**src/rtl/regfifo_push_arbiter.sv**
```systemverilog
// Round-robin, packet-locked arbiter sharing one register-FIFO push port among NUM_REQ producers.
// Optional lock watchdog is built when REGFIFO_ARB_TIMEOUT_EN is defined.
module regfifo_push_arbiter #(
  parameter int NUM_REQ = 4,
  parameter int DATA_W  = 60,
  parameter int DEPTH_W = 4
) (
  input  logic                      clockCore,
  input  logic                      resetCore,
  input  logic [NUM_REQ-1:0]        reqValid,
  input  logic [NUM_REQ-1:0]        reqLast,
  input  logic [NUM_REQ*DATA_W-1:0] reqData,
  output logic [NUM_REQ-1:0]        reqReady,
  output logic                      fifoPush,
  output logic [DATA_W-1:0]         fifoDataIn,
  input  logic                      fifoFull,
  input  logic                      fifoAlmostFull,
  input  logic                      fifoOverrun,
  input  logic [DEPTH_W-1:0]        cfgAfThreshold,
  output logic [DEPTH_W-1:0]        fifoAfThreshold,
  output logic [2:0]                grantId,
  output logic                      busy,
  output logic                      errOverrun,
  output logic                      errTimeout,
  input  logic                      errClear
);

  localparam logic [0:0] IDLE = 1'b0;
  localparam logic [0:0] LOCK = 1'b1;

  logic [0:0]         state_q, state_d;
  logic [2:0]         rr_ptr_q, rr_ptr_d;
  logic [2:0]         grant_q, grant_d;
  logic [DEPTH_W-1:0] thr_q;
  logic               err_ovr_q;
  logic [7:0]         valid_pad, last_pad;
  logic [DATA_W-1:0]  data_arr [8];
  logic [2:0]         win_idx;
  logic [2:0]         rr_after_owner;
  logic               in_lock, beat_acc, pkt_done, wd_expire;

  assign valid_pad = 8'(reqValid);
  assign last_pad  = 8'(reqLast);

  // Fixed 8-entry view of the data bus so the 3-bit owner index always selects in range.
  for (genvar gi = 0; gi < 8; gi++) begin : g_slice
    if (gi < NUM_REQ) begin : g_real
      assign data_arr[gi] = reqData[gi*DATA_W +: DATA_W];
      assign reqReady[gi] = beat_acc & (grant_q == 3'(gi));
    end else begin : g_pad
      assign data_arr[gi] = '0;
    end
  end

  assign in_lock  = (state_q == LOCK);
  assign beat_acc = in_lock & valid_pad[grant_q] & ~fifoFull;
  assign pkt_done = beat_acc & last_pad[grant_q];

  assign fifoPush        = beat_acc;
  assign fifoDataIn      = resetCore ? data_arr[grant_q] : '0;
  assign fifoAfThreshold = thr_q;
  assign grantId         = grant_q;
  assign busy            = in_lock;
  assign errOverrun      = err_ovr_q;

  function automatic logic [2:0] wrap_add(input logic [2:0] base, input int k);
    int s;
    s = int'(base) + k;
    if (s >= NUM_REQ) s = s - NUM_REQ;
    return 3'(s);
  endfunction

  // Walk offsets from high to low so the smallest offset from rr_ptr_q wins.
  always_comb begin
    win_idx = rr_ptr_q;
    for (int k = NUM_REQ - 1; k >= 0; k--) begin
      if (valid_pad[wrap_add(rr_ptr_q, k)]) win_idx = wrap_add(rr_ptr_q, k);
    end
  end

  assign rr_after_owner = (grant_q == 3'(NUM_REQ - 1)) ? 3'd0 : grant_q + 3'd1;

  always_comb begin
    state_d  = state_q;
    rr_ptr_d = rr_ptr_q;
    grant_d  = grant_q;
    case (state_q)
      IDLE: begin
        if ((|reqValid) && !fifoAlmostFull) begin
          grant_d = win_idx;
          state_d = LOCK;
        end
      end
      default: begin
        if (pkt_done || wd_expire) begin
          state_d  = IDLE;
          rr_ptr_d = rr_after_owner;
        end
      end
    endcase
  end

  always_ff @(posedge clockCore or negedge resetCore) begin
    if (!resetCore) begin
      state_q   <= IDLE;
      rr_ptr_q  <= 3'd0;
      grant_q   <= 3'd0;
      thr_q     <= '0;
      err_ovr_q <= 1'b0;
    end else begin
      state_q  <= state_d;
      rr_ptr_q <= rr_ptr_d;
      grant_q  <= grant_d;
      thr_q    <= cfgAfThreshold;
      if (fifoOverrun)   err_ovr_q <= 1'b1;
      else if (errClear) err_ovr_q <= 1'b0;
    end
  end

`ifdef REGFIFO_ARB_TIMEOUT_EN
  logic [15:0] wd_q, wd_d;
  logic        err_to_q;

  assign wd_expire  = in_lock & ~beat_acc & (wd_q == 16'hFFFF);
  assign errTimeout = err_to_q;

  always_comb begin
    wd_d = 16'd0;
    if (in_lock && !beat_acc && !wd_expire) wd_d = wd_q + 16'd1;
  end

  always_ff @(posedge clockCore or negedge resetCore) begin
    if (!resetCore) begin
      wd_q     <= 16'd0;
      err_to_q <= 1'b0;
    end else begin
      wd_q <= wd_d;
      if (wd_expire)     err_to_q <= 1'b1;
      else if (errClear) err_to_q <= 1'b0;
    end
  end
`else
  assign wd_expire  = 1'b0;
  assign errTimeout = 1'b0;
`endif

endmodule
```
**config.mk**
```make
export PLATFORM = ihp-sg13g2
export DESIGN_NAME = regfifo_push_arbiter
export DESIGN_NICKNAME = d
export VERILOG_FILES = /design/src/rtl/regfifo_push_arbiter.sv
export SDC_FILE = /design/constraint.sdc
export NUM_CORES = 1
export LEC_CHECK = 0
export ABC_AREA = 1
export BUFFER_PORTS_ARGS = -buffer_cell sg13g2_buf_2
export CORE_MARGIN = 25
export CORE_UTILIZATION = 35
export DETAILED_ROUTE_END_ITERATION = 7
export HOLD_SLACK_MARGIN = 0.15
export PLACE_DENSITY_LB_ADDON = 0.12
export SYNTH_ARGS = -nofsm -noshare
export SYNTH_HDL_FRONTEND = slang
export SYNTH_SLANG_ARGS = --single-unit
```
**constraint.sdc**
```tcl
create_clock -name clockCore -period 3.2 [get_ports clockCore]
set_input_delay 0.48 -clock clockCore [delete_from_list [all_inputs] [get_ports clockCore]]
set_output_delay 0.48 -clock clockCore [all_outputs]
set_load 0.02 [all_outputs]
```
Word level (Yosys, flattened, before mapping). Index checks and enable logic that the tools add are counted.

Register bits: 12. Logic and storage cells: 73. Bits of input ports: 258.

Mux-type cells: 30. Reduce and logical (&&, ||, !) cells: 7. Order comparisons: 10. Add/subtract/negate cells: 8. Bitwise operators: 10. Eq/ne operators: 3.

Operators with widths (number): binary-select mux 60 bit (select 3 bit) (1); two-way mux 60 bit (3); two-way mux 3 bit (9); < comparator 3 x 4 -> 1 bit, second input constant (5); binary-select mux 1 bit (select 3 bit) (6); >= comparator 4 x 3 -> 1 bit, second input constant (3); subtractor 3 bit, second input constant (4); two-way mux 1 bit (11); adder 3 x 2 -> 4 bit, second input constant (2); bitwise AND 1 bit (7); equality test 3 x 2 -> 1 bit, second input constant (2); adder 3 x 1 -> 4 bit, second input constant (1); >= comparator 4 bit, second input constant (1); inverter 3 -> 4 bit (1); AND reduction 2 bit (2); OR reduction 4 bit (1); adder 3 x 1 -> 3 bit, second input constant (1); equality test 3 x 1 -> 1 bit, second input constant (1); >= comparator 3 bit, second input constant (1); zero test 3 bit (1); inverter 1 bit (2); nonzero test 2 bit (1); logical AND 1 bit (1); zero test 1 bit (1).

Depth between registers and ports, before layout. Gate-level depths: netlist (run 1).

Word-level depth: 9. Gate-level depth with buffers: 13.

Worst setup path after synthesis (run 1). Ideal clock, no wire load.

Path type: input to output. From: in reqValid[0]. To: out reqReady[0]. Cell stages on the path: 4. Path buffers: 0. Slack: 1.613 ns. Data arrival time: 1.107 ns. Required time: 2.720 ns. Path through: a22oi_1 > and2_1 > nor4_2 > and2_1.

Cells in the longest elaborated chain, start to end: 5.

Ends and longest elaborated chain: from (decl) (line 10) `input logic [NUM_REQ-1:0] reqValid,`; binary-select mux 1 bit (select 3 bit) (line 56) `assign beat_acc = in_lock & valid_pad[grant_q] & ~fifoFull;`; two-way mux 1 bit (not written as such) (line 56); bitwise AND 1 bit (2 in a row) (line 56); net fifoPush (line 14) `output logic fifoPush,`; bitwise AND 1 bit (line 49) `assign reqReady[gi] = beat_acc & (grant_q == 3'(gi));`; to (decl) (line 13) `output logic [NUM_REQ-1:0] reqReady,`.

The timed path passes the listed nets, and every way through them passes these cells. The select of a mux whose other input is x is not followed.

Final worst setup path (run 1).
From: reg grant_q[0], in the netlist grantId[0]. To: out fifoDataIn[54].

Cells in the longest elaborated chain, start to end: 5.

Ends and longest elaborated chain: from (decl) (line 33) `logic [2:0] grant_q, grant_d;`; from (signal assigned) (line 113) `grant_q <= grant_d;`; inverter 3 -> 4 bit (not written as such) (line 60) `assign fifoDataIn = resetCore ? data_arr[grant_q] : '0;`; binary-select mux 60 bit (select 3 bit) (line 60); two-way mux 60 bit (not written as such) (2 in a row) (line 60); two-way mux 60 bit (line 60); to (decl) (line 15) `output logic [DATA_W-1:0] fifoDataIn,`.

No other way between the ends. The select of a mux whose other input is x is not followed.

==> results of run 1 <==
## stage by stage
stage	instances	total power (W)	hold WS, ns
after floorplan	318	0.001114	0.2886
after global placement	662	0.001666	0.3099
after detailed placement	662	0.001695	0.3122
after CTS	665	0.001763	0.3240
after global routing	665	0.001912	0.3405
final	665	0.001780	0.3197
## metal layers
layer	track usage [%]	vias up	routed length [µm]
Metal1	-	1944	-
Metal5	0	-	44
Metal4	1.336	8	1697
Metal3	22.05	262	11240
Metal2	33.45	1939	11230
## worst max path at each step
stage	startpoint	endpoint	slack, ns	cells past startpoint
after CTS	grantId[0]	fifoDataIn[54]	1.11	9
after detailed placement	grantId[0]	fifoDataIn[54]	1.30	9
after global routing	grantId[0]	fifoDataIn[54]	0.95	9
after global placement	resetCore	fifoDataIn[4]	1.39	6
after floorplan	reqValid[0]	reqReady[0]	1.61	4
final	grantId[0]	fifoDataIn[54]	1.10	9
## final cells by class
cell class                      count  area, µm²
Inverter                           15      87.09
Timing Repair Buffer              380       3358
Fill cell                         528       2720
Tie cell                            1      7.258
Clock buffer                        3      43.55
Multi-Input combinational cell    254       2495
Sequential cell                    12      587.9
## power breakdown
part           internal, W  switching (W)  total (W)
Combinational     0.000538       0.000894    0.00143
Sequential        0.000250      0.0000309   0.000281
Clock            0.0000345      0.0000315  0.0000662
## logic make-up after synthesis
family | count (synthesis)
AOI/OAI and AO/OA | 194
xor gates and xnor gates | 1
buffers and inverters | 51
DFF | 12
other | 1
and+or+nand+nor | 59
## state kept, by name, indices dropped and copies added (netlist names)
register and count:
grantId 3, rr_ptr_q 3, errOverrun 1, fifoAfThreshold 4, busy 1
## synth_stat cells (all sizes together)
cell and instances:
nand2 34, dfrbpq 12, nand3b 1, nand2b 1, a21o 1, o21ai 7, inv 15, tielo 1
nor2 6, buf 36, nor2b 1, nor3 1, xnor2 1, a21oi 62, nor4 2, nand3 7
a22oi 124, and2 6
==> impl.org, run 1 <==
** Clocking
- Clock tree synthesis selected as its root buffer the cell sg13g2_buf_4.
- After clock tree synthesis, the repair step resized 0 gates.
- In this run, post-CTS hold repair placed 0 buffers.
- Clock tree synthesis inserted a total of 3 buffers.
- Clock tree from TritonCTS :: done
- Number of levels in the clock H-tree :: 1
- Clk Latency, worst-skew pair :: 0.17 ns
- Clock transition at the registers of the reported paths :: 0.04 ns
- Post-CTS Repair Setup Buffers :: 0
- In this run the deepest clock path goes through 2 buffers.
- For this design, the sink count on the clock tree is 12.

** Logic synthesis
- When the netlist entered floorplanning its net count stood at 576.
- Synthesis produced a netlist whose cell count is 318.
- Share of cell area taken by muxes after synthesis :: 0%
- By area, the combinational part of the netlist is dominated by compound AO/OA/AOI/OAI gates.
- Biggest area contributors in the synthesized netlist :: sg13g2_a22oi_1, sg13g2_dfrbpq_1, sg13g2_a21oi_1, sg13g2_nand2_1, sg13g2_buf_1
- The stat command in Yosys gives a chip area of 3446 µm².
- Count of distinct cell types in the synthesized netlist :: 24
- Avg Inst Size Synth :: 10.85 µm²
- After Yosys synthesis, XOR and XNOR cells account for 0.4212% of the synthesized area.
- Number of storage elements in the synthesis netlist :: 12
- Sequential elements use 17.06% of the synthesized area.
- The share of synthesized area in the top cell type comes to 39.03%.
- Cell type with the highest aggregate area in the netlist :: sg13g2_a22oi_1
- Summing every instance area after synthesis gives 3451 µm².
- Yosys warns :: 1
- Simple-gate area share of the yosys netlist :: 14.27%
- Summing the areas of all compound-gate instances in the mapped netlist gives 57.57% of the synthesized area.

** STA
- Setup TNS :: 0 ns
- Transition time of the tightest slew-check pin :: 0.2635 ns
- Final Max Slew Viols :: 0
- Time the worst path needs with I/O delays and setup :: 2.102 ns
- For this run, the top clock speed supported by timing is 475.7 MHz.
- Worst-case setup margin in the final layout :: 1.098 ns
- The final-report hold violation count came to 0.
- Setup repair after global routing left no endpoint under its margin.
- The max-fanout violation count came to 0.
- After layout, the worst path uses 65.70% of the clock period.
- Setup violations, final :: 0
- On the final layout, the worst clock skew is 0.0008502 ns.
- In this run the tightest slew margin relative to its limit is 89.49%.

** Setup path
- In this run the critical register-to-register path is captured at grantId[2].
- Endpoint arrival time on the critical path :: 1.62 ns
- The critical path is of the flop to output port type.
- RR Startpoint :: rr_ptr_q[0]
- Cell with the largest stage delay on the worst path :: sg13g2_dfrbpq_1
- Worst setup EP type :: output port
- In this design, the stage delay of the slowest critical-path cell is 0.26 ns.
- Critical path fanouts, max :: 8
- Kind of start point of the critical path :: flop
- Grouping stages by cell kind, the critical path spends the most delay in buffers and inverters.
- Buf/Inv on CP :: 6
- Cell-by-cell trace of the critical path :: nand2_1 -> inv_2 -> buf_1 -> buf_1 -> buf_1 -> buf_1 -> a22oi_1 -> a21oi_1 -> buf_2
- For the worst flop-to-flop path, the logic depth is 8.
- Counting stages on the worst path, the most repeated cell is sg13g2_buf_1.
- STA puts the critical path data required time at 2.72 ns.
- Register-to-register path setup slack :: 1.87 ns

** Global route
- Congestion Overflow GR :: 0
- The first global-routing pass estimated 32,700 µm of wire.
- Maximum number of pins on one net before global-route repair :: 9
- Antenna violations before repair :: 0
- Total track usage :: 13.85%
- Number of global-route vias before repair :: 3,848

** Routing
- After detailed routing, the average wire length per cell comes to 36.40 µm.
- Once detail routing completed, the nets flagged for antenna violations numbered 0.
- Iter 0 DRT Violations :: 311
- The first TritonRoute pass finished after 4 iterations.
- Number of DRC violations after detailed routing :: 0
- Detailed routing inserted a total of 4,153 vias.
- Using the TritonRoute via totals, the vias-per-cell ratio works out to 6.245.
- Summed over all layers, the routed wires come to 24,210 µm.

** Floorplan
- IO Pins :: 333
- The floorplan step set the die height to 149.3 µm.
- The die covers 22,290 µm².
- Horizontal extent of the die :: 149.3 µm
- For this floorplan the total number of well-tap instances is 0.
- In this run the standard cell core region covers 9299 µm².
- The initial utilization of the core area, before any placement, comes to 37.11%.
- After floorplanning, the core was divided into 25 placement rows.

** Placement
- Detailed placement finished with a half-perimeter wire length of 22,070 µm.
- Total placed instance area :: 6535 µm²
- Input and output buffers added on the ports amount to 331.
- Worst slack at placement :: 1.304 ns
- At the end of routability-driven placement, the weighted congestion stood at 0.6762.

** Hold path
- Number of cells on the worst hold path :: 1
- The startpoint identified for the worst hold timing path is errOverrun.
- Hold WC Path Type :: flop to flop
- Worst Hold Endpoint :: errOverrun

** Layout
- Commonest cells after routing, fill and taps aside :: sg13g2_buf_2, sg13g2_a22oi_1, sg13g2_a21oi_1, sg13g2_buf_1, sg13g2_nand2_1
- Leaving out fill and tap cells, the most frequent cell in the layout is sg13g2_buf_2.
- Area growth, synth to finish :: 90.64%
- Antenna fix cells :: 0
- In the final design database the tool counted 925 nets.
- Cells fill 70.75% of the core in the end.
- The post-route netlist has 51.28% of its cells at a drive strength greater than 1.
- Final design instance area without fill :: 6579 µm²

** Pwr
- Power spread over the standard cell area amounts to 270.5 nW/µm².
- The analysis attributes to cell leakage a power of 213.4 nW.
- Across the VDD grid, the largest voltage drop is 0.003760 V.

** Job
- The tool flagged a number of max-cap violations equal to 0.

** Outcome
- Status :: complete, no violations
Note: power is estimated with default switching activity, not from simulation.
==> run 2, diff against run 1 <==
--- a/config.mk
+++ b/config.mk
@@ -8,7 +8,7 @@
 export ABC_AREA = 1
 export BUFFER_PORTS_ARGS = -buffer_cell sg13g2_buf_2
 export CORE_MARGIN = 25
-export CORE_UTILIZATION = 35
+export CORE_UTILIZATION = 33
 export DETAILED_ROUTE_END_ITERATION = 7
 export HOLD_SLACK_MARGIN = 0.15
 export PLACE_DENSITY_LB_ADDON = 0.12
==> constraint.sdc (replaced) <==
create_clock -name clockCore -period 2.05 [get_ports clockCore]
set_input_delay 0.3075 -clock clockCore [delete_from_list [all_inputs] [get_ports clockCore]]
set_output_delay 0.3075 -clock clockCore [all_outputs]
set_load 0.02 [all_outputs]
==> impl.org, run 2 (synthesis results as in run 1) <==
** Routing
- The routed wire length on Metal3 came to 10,560 µm (was 11,240 µm).
- Routed WL :: 23,390 µm (was 24,210 µm)
- Detail-routed net length per standard cell :: 35.01 µm (was 36.40 µm)
- Top layer in use :: Metal5 (unchanged)
- The post-route antenna net violation count came to 0 (unchanged).
- The number of violations reported at the end of detailed-routing iteration 0 is 302 (was 311).
- The count of TritonRoute iterations in the first routing pass was 7 (was 4).
- The wire length on Metal2 is 11,890 µm (was 11,230 µm).
- The remaining routing DRC violations was 0 (unchanged).
- The vias after detailed routing was 3,997 (was 4,153).
- The routed length on Metal4 came to 841 µm (was 1697 µm).
- Vias per cell :: 5.984 (was 6.245)

** Global route
- Antenna violations before repair :: 0 (unchanged)
- The global-route usage over all layers is 12.71% (was 13.85%).
- The total congestion overflow came to 0 (unchanged).
- The wire length of the first global-routing pass came to 32,240 µm (was 32,700 µm).
- The pin count of the biggest net entering global routing is 9 (unchanged).
- Number of global-route vias before repair :: 3,878 (was 3,848)

** Layout
- Count of fill cells added during filler insertion :: 583 (was 528)
- Multi-input logic area :: 2495 µm² (unchanged)
- Antenna fix cells :: 0 (unchanged)
- Sequential standard cell area :: 587.9 µm² (unchanged)
- Commonest non-fill, non-tap cell in the layout :: sg13g2_buf_2 (unchanged)
- # nets final :: 928 (was 925)
- The fraction of layout instances using a drive strength above 1 is 51.20% (was 51.28%).
- Commonest cells after routing, fill and taps aside: sg13g2_buf_2, sg13g2_a22oi_1, sg13g2_a21oi_1, sg13g2_buf_1, sg13g2_nand2_1 (unchanged).
- Largest register FFs :: 4 (unchanged)
- End-of-flow core utilization :: 66.07% (was 70.75%)
- The synthesis-to-layout area growth was 91.48% (was 90.64%).

** Clocking
- Post-CTS Repair Setup Buffers :: 0 (unchanged)
- Clk buf depth :: 2 (unchanged)
- Clock transition at the registers of the reported paths :: 0.04 ns (about the same)
- Clk Latency, worst-skew pair :: 0.17 ns (about the same)
- Clock tree from TritonCTS :: done (unchanged)
- Clock net sink count :: 12 (unchanged)
- The total clock buffers created by CTS is 3 (unchanged).
- CTS Root Cell :: sg13g2_buf_4 (unchanged)
- The post-cts gate resize count is 0 (unchanged).
- The maximum level of the CTS H-tree was 1 (unchanged).
- Number of hold buffers added after cts :: 0 (unchanged)

** Floorplan
- The number of ports placed on the die boundary was 333 (unchanged).
- The total number of placement rows came to 26 (was 25).
- Vertical die dimension :: 152.3 µm (was 149.3 µm)
- CORE AREA :: 10,000 µm² (was 9299 µm²)
- Horizontal extent of the die :: 152.3 µm (was 149.3 µm)
- The number of tap cells inserted was 0 (unchanged).
- Area of the die :: 23,180 µm² (was 22,290 µm²)
- The starting utilization of the core area is 34.51% (was 37.11%).

** Outcome
- Status :: complete, no violations (unchanged)

** Placement
- The sum of net half-perimeters after detailed placement is 21,370 µm (was 22,070 µm).
- The placer congestion estimate is 0.7200 (was 0.6762).
- The count of buffers inserted at the top-level ports is 331 (unchanged).

** STA
- RSZ-0062 raised after global routing :: no (unchanged)
- Final clock period utilization by the worst path :: 86.26%
- The final-report hold violation count was 0 (unchanged).
- The clock skew after layout is 0.002481 ns (was 0.0008502 ns).
- Final Max Slew Viols :: 0 (unchanged)
- Max frequency :: 565.5 MHz
- Transition time of the tightest slew-check pin :: 0.3321 ns (was 0.2635 ns)
- The clock period could shrink to 1.768 ns.
- The setup-violating endpoint count in the final report was 0 (unchanged).
- The sum of negative setup slack was 0 ns (unchanged).
- Worst relative slew slack :: 86.76% (was 89.49%)
- Number of max-fanout violations in the final report :: 0 (unchanged)

** Pwr
- Power Density :: 419.3 nW/µm² (was 270.5 nW/µm²)
- Max IR drop VDD :: 0.004929 V (was 0.003760 V)
- The sum of internal, switching and leakage power came to 0.002771 W (was 0.001780 W).
- The static power due to leakage was 253.1 nW (was 213.4 nW).

** Setup path
- The data arrival time of the worst path came to 1.46 ns (was 1.62 ns).
- Kind of start point of the critical path :: flop (unchanged)
- Worst setup EP type :: output port (unchanged)
- Critical path type :: flop to output port (unchanged)
- Worst path required time :: 1.74 ns (was 2.72 ns)
- Critical path fanouts, max :: 8 (unchanged)

** Job
- The number of max-cap violations was 0 (unchanged).

** Hold path
- The class of the worst hold path is input pin to flop (was flop to flop).
[run 2: cell types whose count changed in the layout (fill, tap and decap cells not counted)]
cell / before / now
sg13g2_buf_1: 49 / 51
sg13g2_buf_4: 3 / 4
[run 2: final cells by class]
type / count / share of cell area, %
flip-flops and latches: 12 / 8.896
tie cells: 1 / 0.1098
clock buffers: 3 / 0.6590
multi-input cells: 254 / 37.75
inverters: 15 / 1.318
repair buffers: 383 / 51.26
[run 2: metal layers]
layer,global-route usage (%),vias up
Metal1,-,1952
Metal2,31.10,1860
Metal3,20.46,177
Metal4,0.3268,8
Metal5,0.1207,-
[run 2: stage by stage]
step	hold WS [ns]	cell area, µm²	worst slack, ns	instances
after global routing	0.2114	6608	0.1409	668
final	0.2208	6608	0.2816	668
after global placement	0.3096	6565	0.5510	665
after CTS	0.2221	6608	0.3010	668
after floorplan	0.2886	3451	0.6449	318
after detailed placement	0.3092	6565	0.4903	665
[run 2: path summary, 6_finish.rpt]
path | start | endpoint | slack (ns) | cells after the start
setup / recovery | grantId[0] | fifoDataIn[28] | 0.28 | 8
hold / removal | cfgAfThreshold[1] | fifoAfThreshold[1] | 0.22 | 1
setup reg to reg | grantId[1] | rr_ptr_q[0] | 0.55 | 9
hold reg to reg | rr_ptr_q[2] | rr_ptr_q[2] | 0.34 | 2
max in group asynchronous | resetCore | fifoAfThreshold[0] | 1.42 | 2
min in group asynchronous | resetCore | rr_ptr_q[0] | 0.35 | 1
[run 2: power breakdown]
| group | internal (W) | switching, W |
|---|---|---|
| registers | 0.000391 | 0.0000477 |
| logic | 0.000848 | 0.00138 |
| clock network | 0.0000538 | 0.0000468 |
[run 2: worst max-delay path: stages, from the launching register on]
cell and delay (ns):
sg13g2_dfrbpq_1 0.27, sg13g2_nand2_1 0.10, sg13g2_inv_2 0.09, sg13g2_buf_1 0.14, sg13g2_buf_1 0.16, sg13g2_buf_1 0.18, sg13g2_a22oi_1 0.09, sg13g2_a21oi_1 0.11
sg13g2_buf_2 0.13
==> run 3, diff against run 2 <==
--- a/config.mk
+++ b/config.mk
@@ -12,6 +12,7 @@
 export DETAILED_ROUTE_END_ITERATION = 7
 export HOLD_SLACK_MARGIN = 0.15
 export PLACE_DENSITY_LB_ADDON = 0.12
+export SETUP_SLACK_MARGIN = 0.3
 export SYNTH_ARGS = -nofsm -noshare
 export SYNTH_HDL_FRONTEND = slang
 export SYNTH_SLANG_ARGS = --single-unit
==> impl.org, run 3 (synthesis results as in run 1) <==
** Layout
- Count of fill cells added during filler insertion :: 585 (was 583)
- The final standard cell utilization of the core is 66.58% (was 66.07%).
- The most common library cell in the layout ignoring fill and taps is sg13g2_buf_2 (unchanged).
- # nets final :: 931 (was 928)
- Multi-input logic area :: 2495 µm² (unchanged)
- Commonest cells after routing, fill and taps aside: sg13g2_buf_2, sg13g2_a22oi_1, sg13g2_a21oi_1, sg13g2_buf_1, sg13g2_nand2_1 (unchanged).
- The total area of sequential cells came to 589.7 µm² (was 587.9 µm²).
- Largest register FFs :: 4 (unchanged)
- The total inserted antenna cells is 0 (unchanged).
- Share of post-route cells with drive strength above 1 :: 52.91% (was 51.20%)
- Area growth, synth to finish :: 92.95% (was 91.48%)

** Floorplan
- Row count :: 26 (unchanged)
- The area of the die was 23,180 µm² (unchanged).
- CORE AREA :: 10,000 µm² (unchanged)
- Horizontal extent of the die :: 152.3 µm (unchanged)
- Vertical die dimension :: 152.3 µm (unchanged)
- IO Pins :: 333 (unchanged)
- The starting utilization of the core area was 34.51% (unchanged).
- Well-Tap Cells :: 0 (unchanged)

** Clocking
- The clock net sink count was 12 (unchanged).
- The TritonCTS clock tree is done (unchanged).
- CTS Root Cell :: sg13g2_buf_4 (unchanged)
- The CTS clock-pin slew for the worst setup and hold paths was 0.04 ns (about the same).
- The maximum level of the CTS H-tree came to 1 (unchanged).
- The total clock buffers created by CTS came to 3 (unchanged).
- Number of hold buffers added after cts :: 0 (unchanged)
- Clk Latency, worst-skew pair :: 0.17 ns (about the same)
- The maximum buffer depth of the clock tree was 2 (unchanged).

** Placement
- DPL Wire Length :: 21,370 µm (unchanged)
- The count of buffers inserted at the top-level ports is 331 (unchanged).
- Routability congestion estimate :: 0.7200 (unchanged)

** Setup path
- Endpoint arrival time on the critical path :: 1.33 ns (was 1.46 ns)
- Critical path type :: flop to output port (unchanged)
- The terminus of the critical flop-to-flop path is rr_ptr_q[0] (unchanged).
- The worst-path maximum fanout came to 8 (unchanged).
- The startpoint of the lowest-slack register-to-register path is grantId[1] (unchanged).
- The largest stage delay on the critical path was 0.22 ns (was 0.27 ns).
- The endpoint required time on the critical path came to 1.74 ns (about the same).
- Cell with the largest stage delay on the worst path :: sg13g2_dfrbpq_1 (unchanged)
- Register-to-register path setup slack :: 0.68 ns (was 0.55 ns)
- Kind of start point of the critical path :: flop (unchanged)
- Cells on worst reg2reg path :: 9 (unchanged)
- Worst setup EP type :: output port (unchanged)
- Cell-by-cell trace of the critical path: inv_2 -> nand2_1 -> inv_2 -> buf_2 -> buf_1 -> buf_1 -> a22oi_1 -> a21oi_1 -> buf_2 (was nand2_1 -> inv_2 -> buf_1 -> buf_1 -> buf_1 -> a22oi_1 -> a21oi_1 -> buf_2).

** Routing
- Total length of routed Metal4 wires :: 1238 µm (was 841 µm)
- The count of TritonRoute iterations in the first routing pass is 5 (was 7).
- The vias after detailed routing came to 4,035 (was 3,997).
- Metal2 WL :: 11,540 µm (was 11,890 µm)
- Number of DRC violations after detailed routing :: 0 (unchanged)
- The mean number of vias per cell was 6.013 (was 5.984).
- The post-detailed-routing wire length is 23,520 µm (was 23,390 µm).
- Routed Antenna Nets :: 0 (unchanged)
- The mean routed wirelength per cell is 35.05 µm (was 35.01 µm).
- The routed wire length on Metal3 came to 10,660 µm (was 10,560 µm).
- The number of violations reported at the end of detailed-routing iteration 0 was 246 (was 302).

** STA
- Setup TNS :: 0 ns (unchanged)
- Clock skew after layout :: 0.002097 ns (was 0.002481 ns)
- Final Hold Violating Endpoints :: 0 (unchanged)
- Max frequency :: 612.3 MHz (was 565.5 MHz)
- The slew at the pin closest to its max-slew limit came to 0.2290 ns (was 0.3321 ns).
- The remaining max-slew budget at the tightest pin is 90.87% (was 86.76%).
- Final Max Slew Viols :: 0 (unchanged)
- The minimum period implied by the final worst setup slack came to 1.633 ns (was 1.768 ns).
- Number of max-fanout violations in the final report :: 0 (unchanged)
- The setup-violating endpoint count in the final report was 0 (unchanged).
- The final period utilization was 79.67% (was 86.26%).
- RSZ-0062 raised after global routing :: yes (was no)
- Worst hold slack :: 0.2204 ns (was 0.2208 ns)

** Global route
- The via count of the first global-routing pass was 3,878 (unchanged).
- Total track usage :: 12.71% (unchanged)
- The wire length of the first global-routing pass is 32,240 µm (unchanged).
- Antenna violations before repair :: 0 (unchanged)
- Maximum number of pins on one net before global-route repair :: 9 (unchanged)
- The total congestion overflow came to 0 (unchanged).

** Hold path
- The sink of the worst hold path is fifoAfThreshold[1] (unchanged).
- The beginning of the worst hold path was cfgAfThreshold[1] (unchanged).
- The worst hold path depth is 1 (unchanged).
- Hold WC Path Type :: input pin to flop (unchanged)

** Pwr
- Max IR drop VDD :: 0.005639 V (was 0.004929 V)
- Leakage power summed over all cells :: 250.7 nW (was 253.1 nW)
- Power Density :: 421.9 nW/µm² (was 419.3 nW/µm²)

** Job
- Max cap viols :: 0 (unchanged)

** Outcome
- Status :: complete, no violations (unchanged)
-- run 3: changes by cell type in the layout (fill, tap and decap cells not counted), sizes merged --
cell	delta
buf	+3
-- run 3: worst max-delay path by stage --
stage	slack (ns)	to	from
after CTS	0.30	fifoDataIn[28]	grantId[1]
after floorplan	0.64	reqReady[0]	grantId[1]
after global routing	0.29	fifoDataIn[28]	grantId[1]
after global placement	0.55	fifoDataIn[28]	grantId[0]
after detailed placement	0.49	fifoDataIn[28]	grantId[1]
final	0.42	fifoDataIn[23]	grantId[1]
-- run 3: layout make-up --
cell class / instances / area share [%]
Inverter: 15 / 1.308
Timing Repair Buffer: 386 / 51.61
Clock buffer: 3 / 0.6540
Tie cell: 1 / 0.1090
Multi-Input combinational cell: 254 / 37.47
Sequential cell: 12 / 8.856
-- run 3: layer usage --
metal | up-vias | part of all wire [%] | track usage, %
Metal4 | 8 | 5.3 | 0.3268
Metal5 | - | 0.34 | 0.1207
Metal3 | 201 | 45 | 20.46
Metal2 | 1867 | 49 | 31.10
Metal1 | 1959 | - | -
-- run 3: worst max-delay path, delay by kind of cell (launching register included) --
kind | cells | cell delay, ns
AO/OA/AOI/OAI | 2 | 0.19
flip-flops | 1 | 0.22
AND/OR/NAND/NOR | 1 | 0.06
buffers and inverters | 6 | 0.68
-- run 3: timing repair --
action,in CTS,in global routing
resized for setup,0,13
setup endpoints to repair,0,44
setup buffers,0,3
-- run 3: power breakdown --
part | switching [W] | internal (W)
clock | 0.0000478 | 0.0000538
combinational | 0.00139 | 0.000880
sequential | 0.0000478 | 0.000393
-- run 3: through the flow --
step	setup WS (ns)	cell area (µm²)	total power (W)	instances
final	0.4167	6659	0.002809	671
after global routing	0.2856	6659	0.003028	671
after CTS	0.3010	6608	0.002753	668
after detailed placement	0.4903	6565	0.002647	665
after global placement	0.5510	6565	0.002611	665
after floorplan	0.6449	3451	0.001739	318
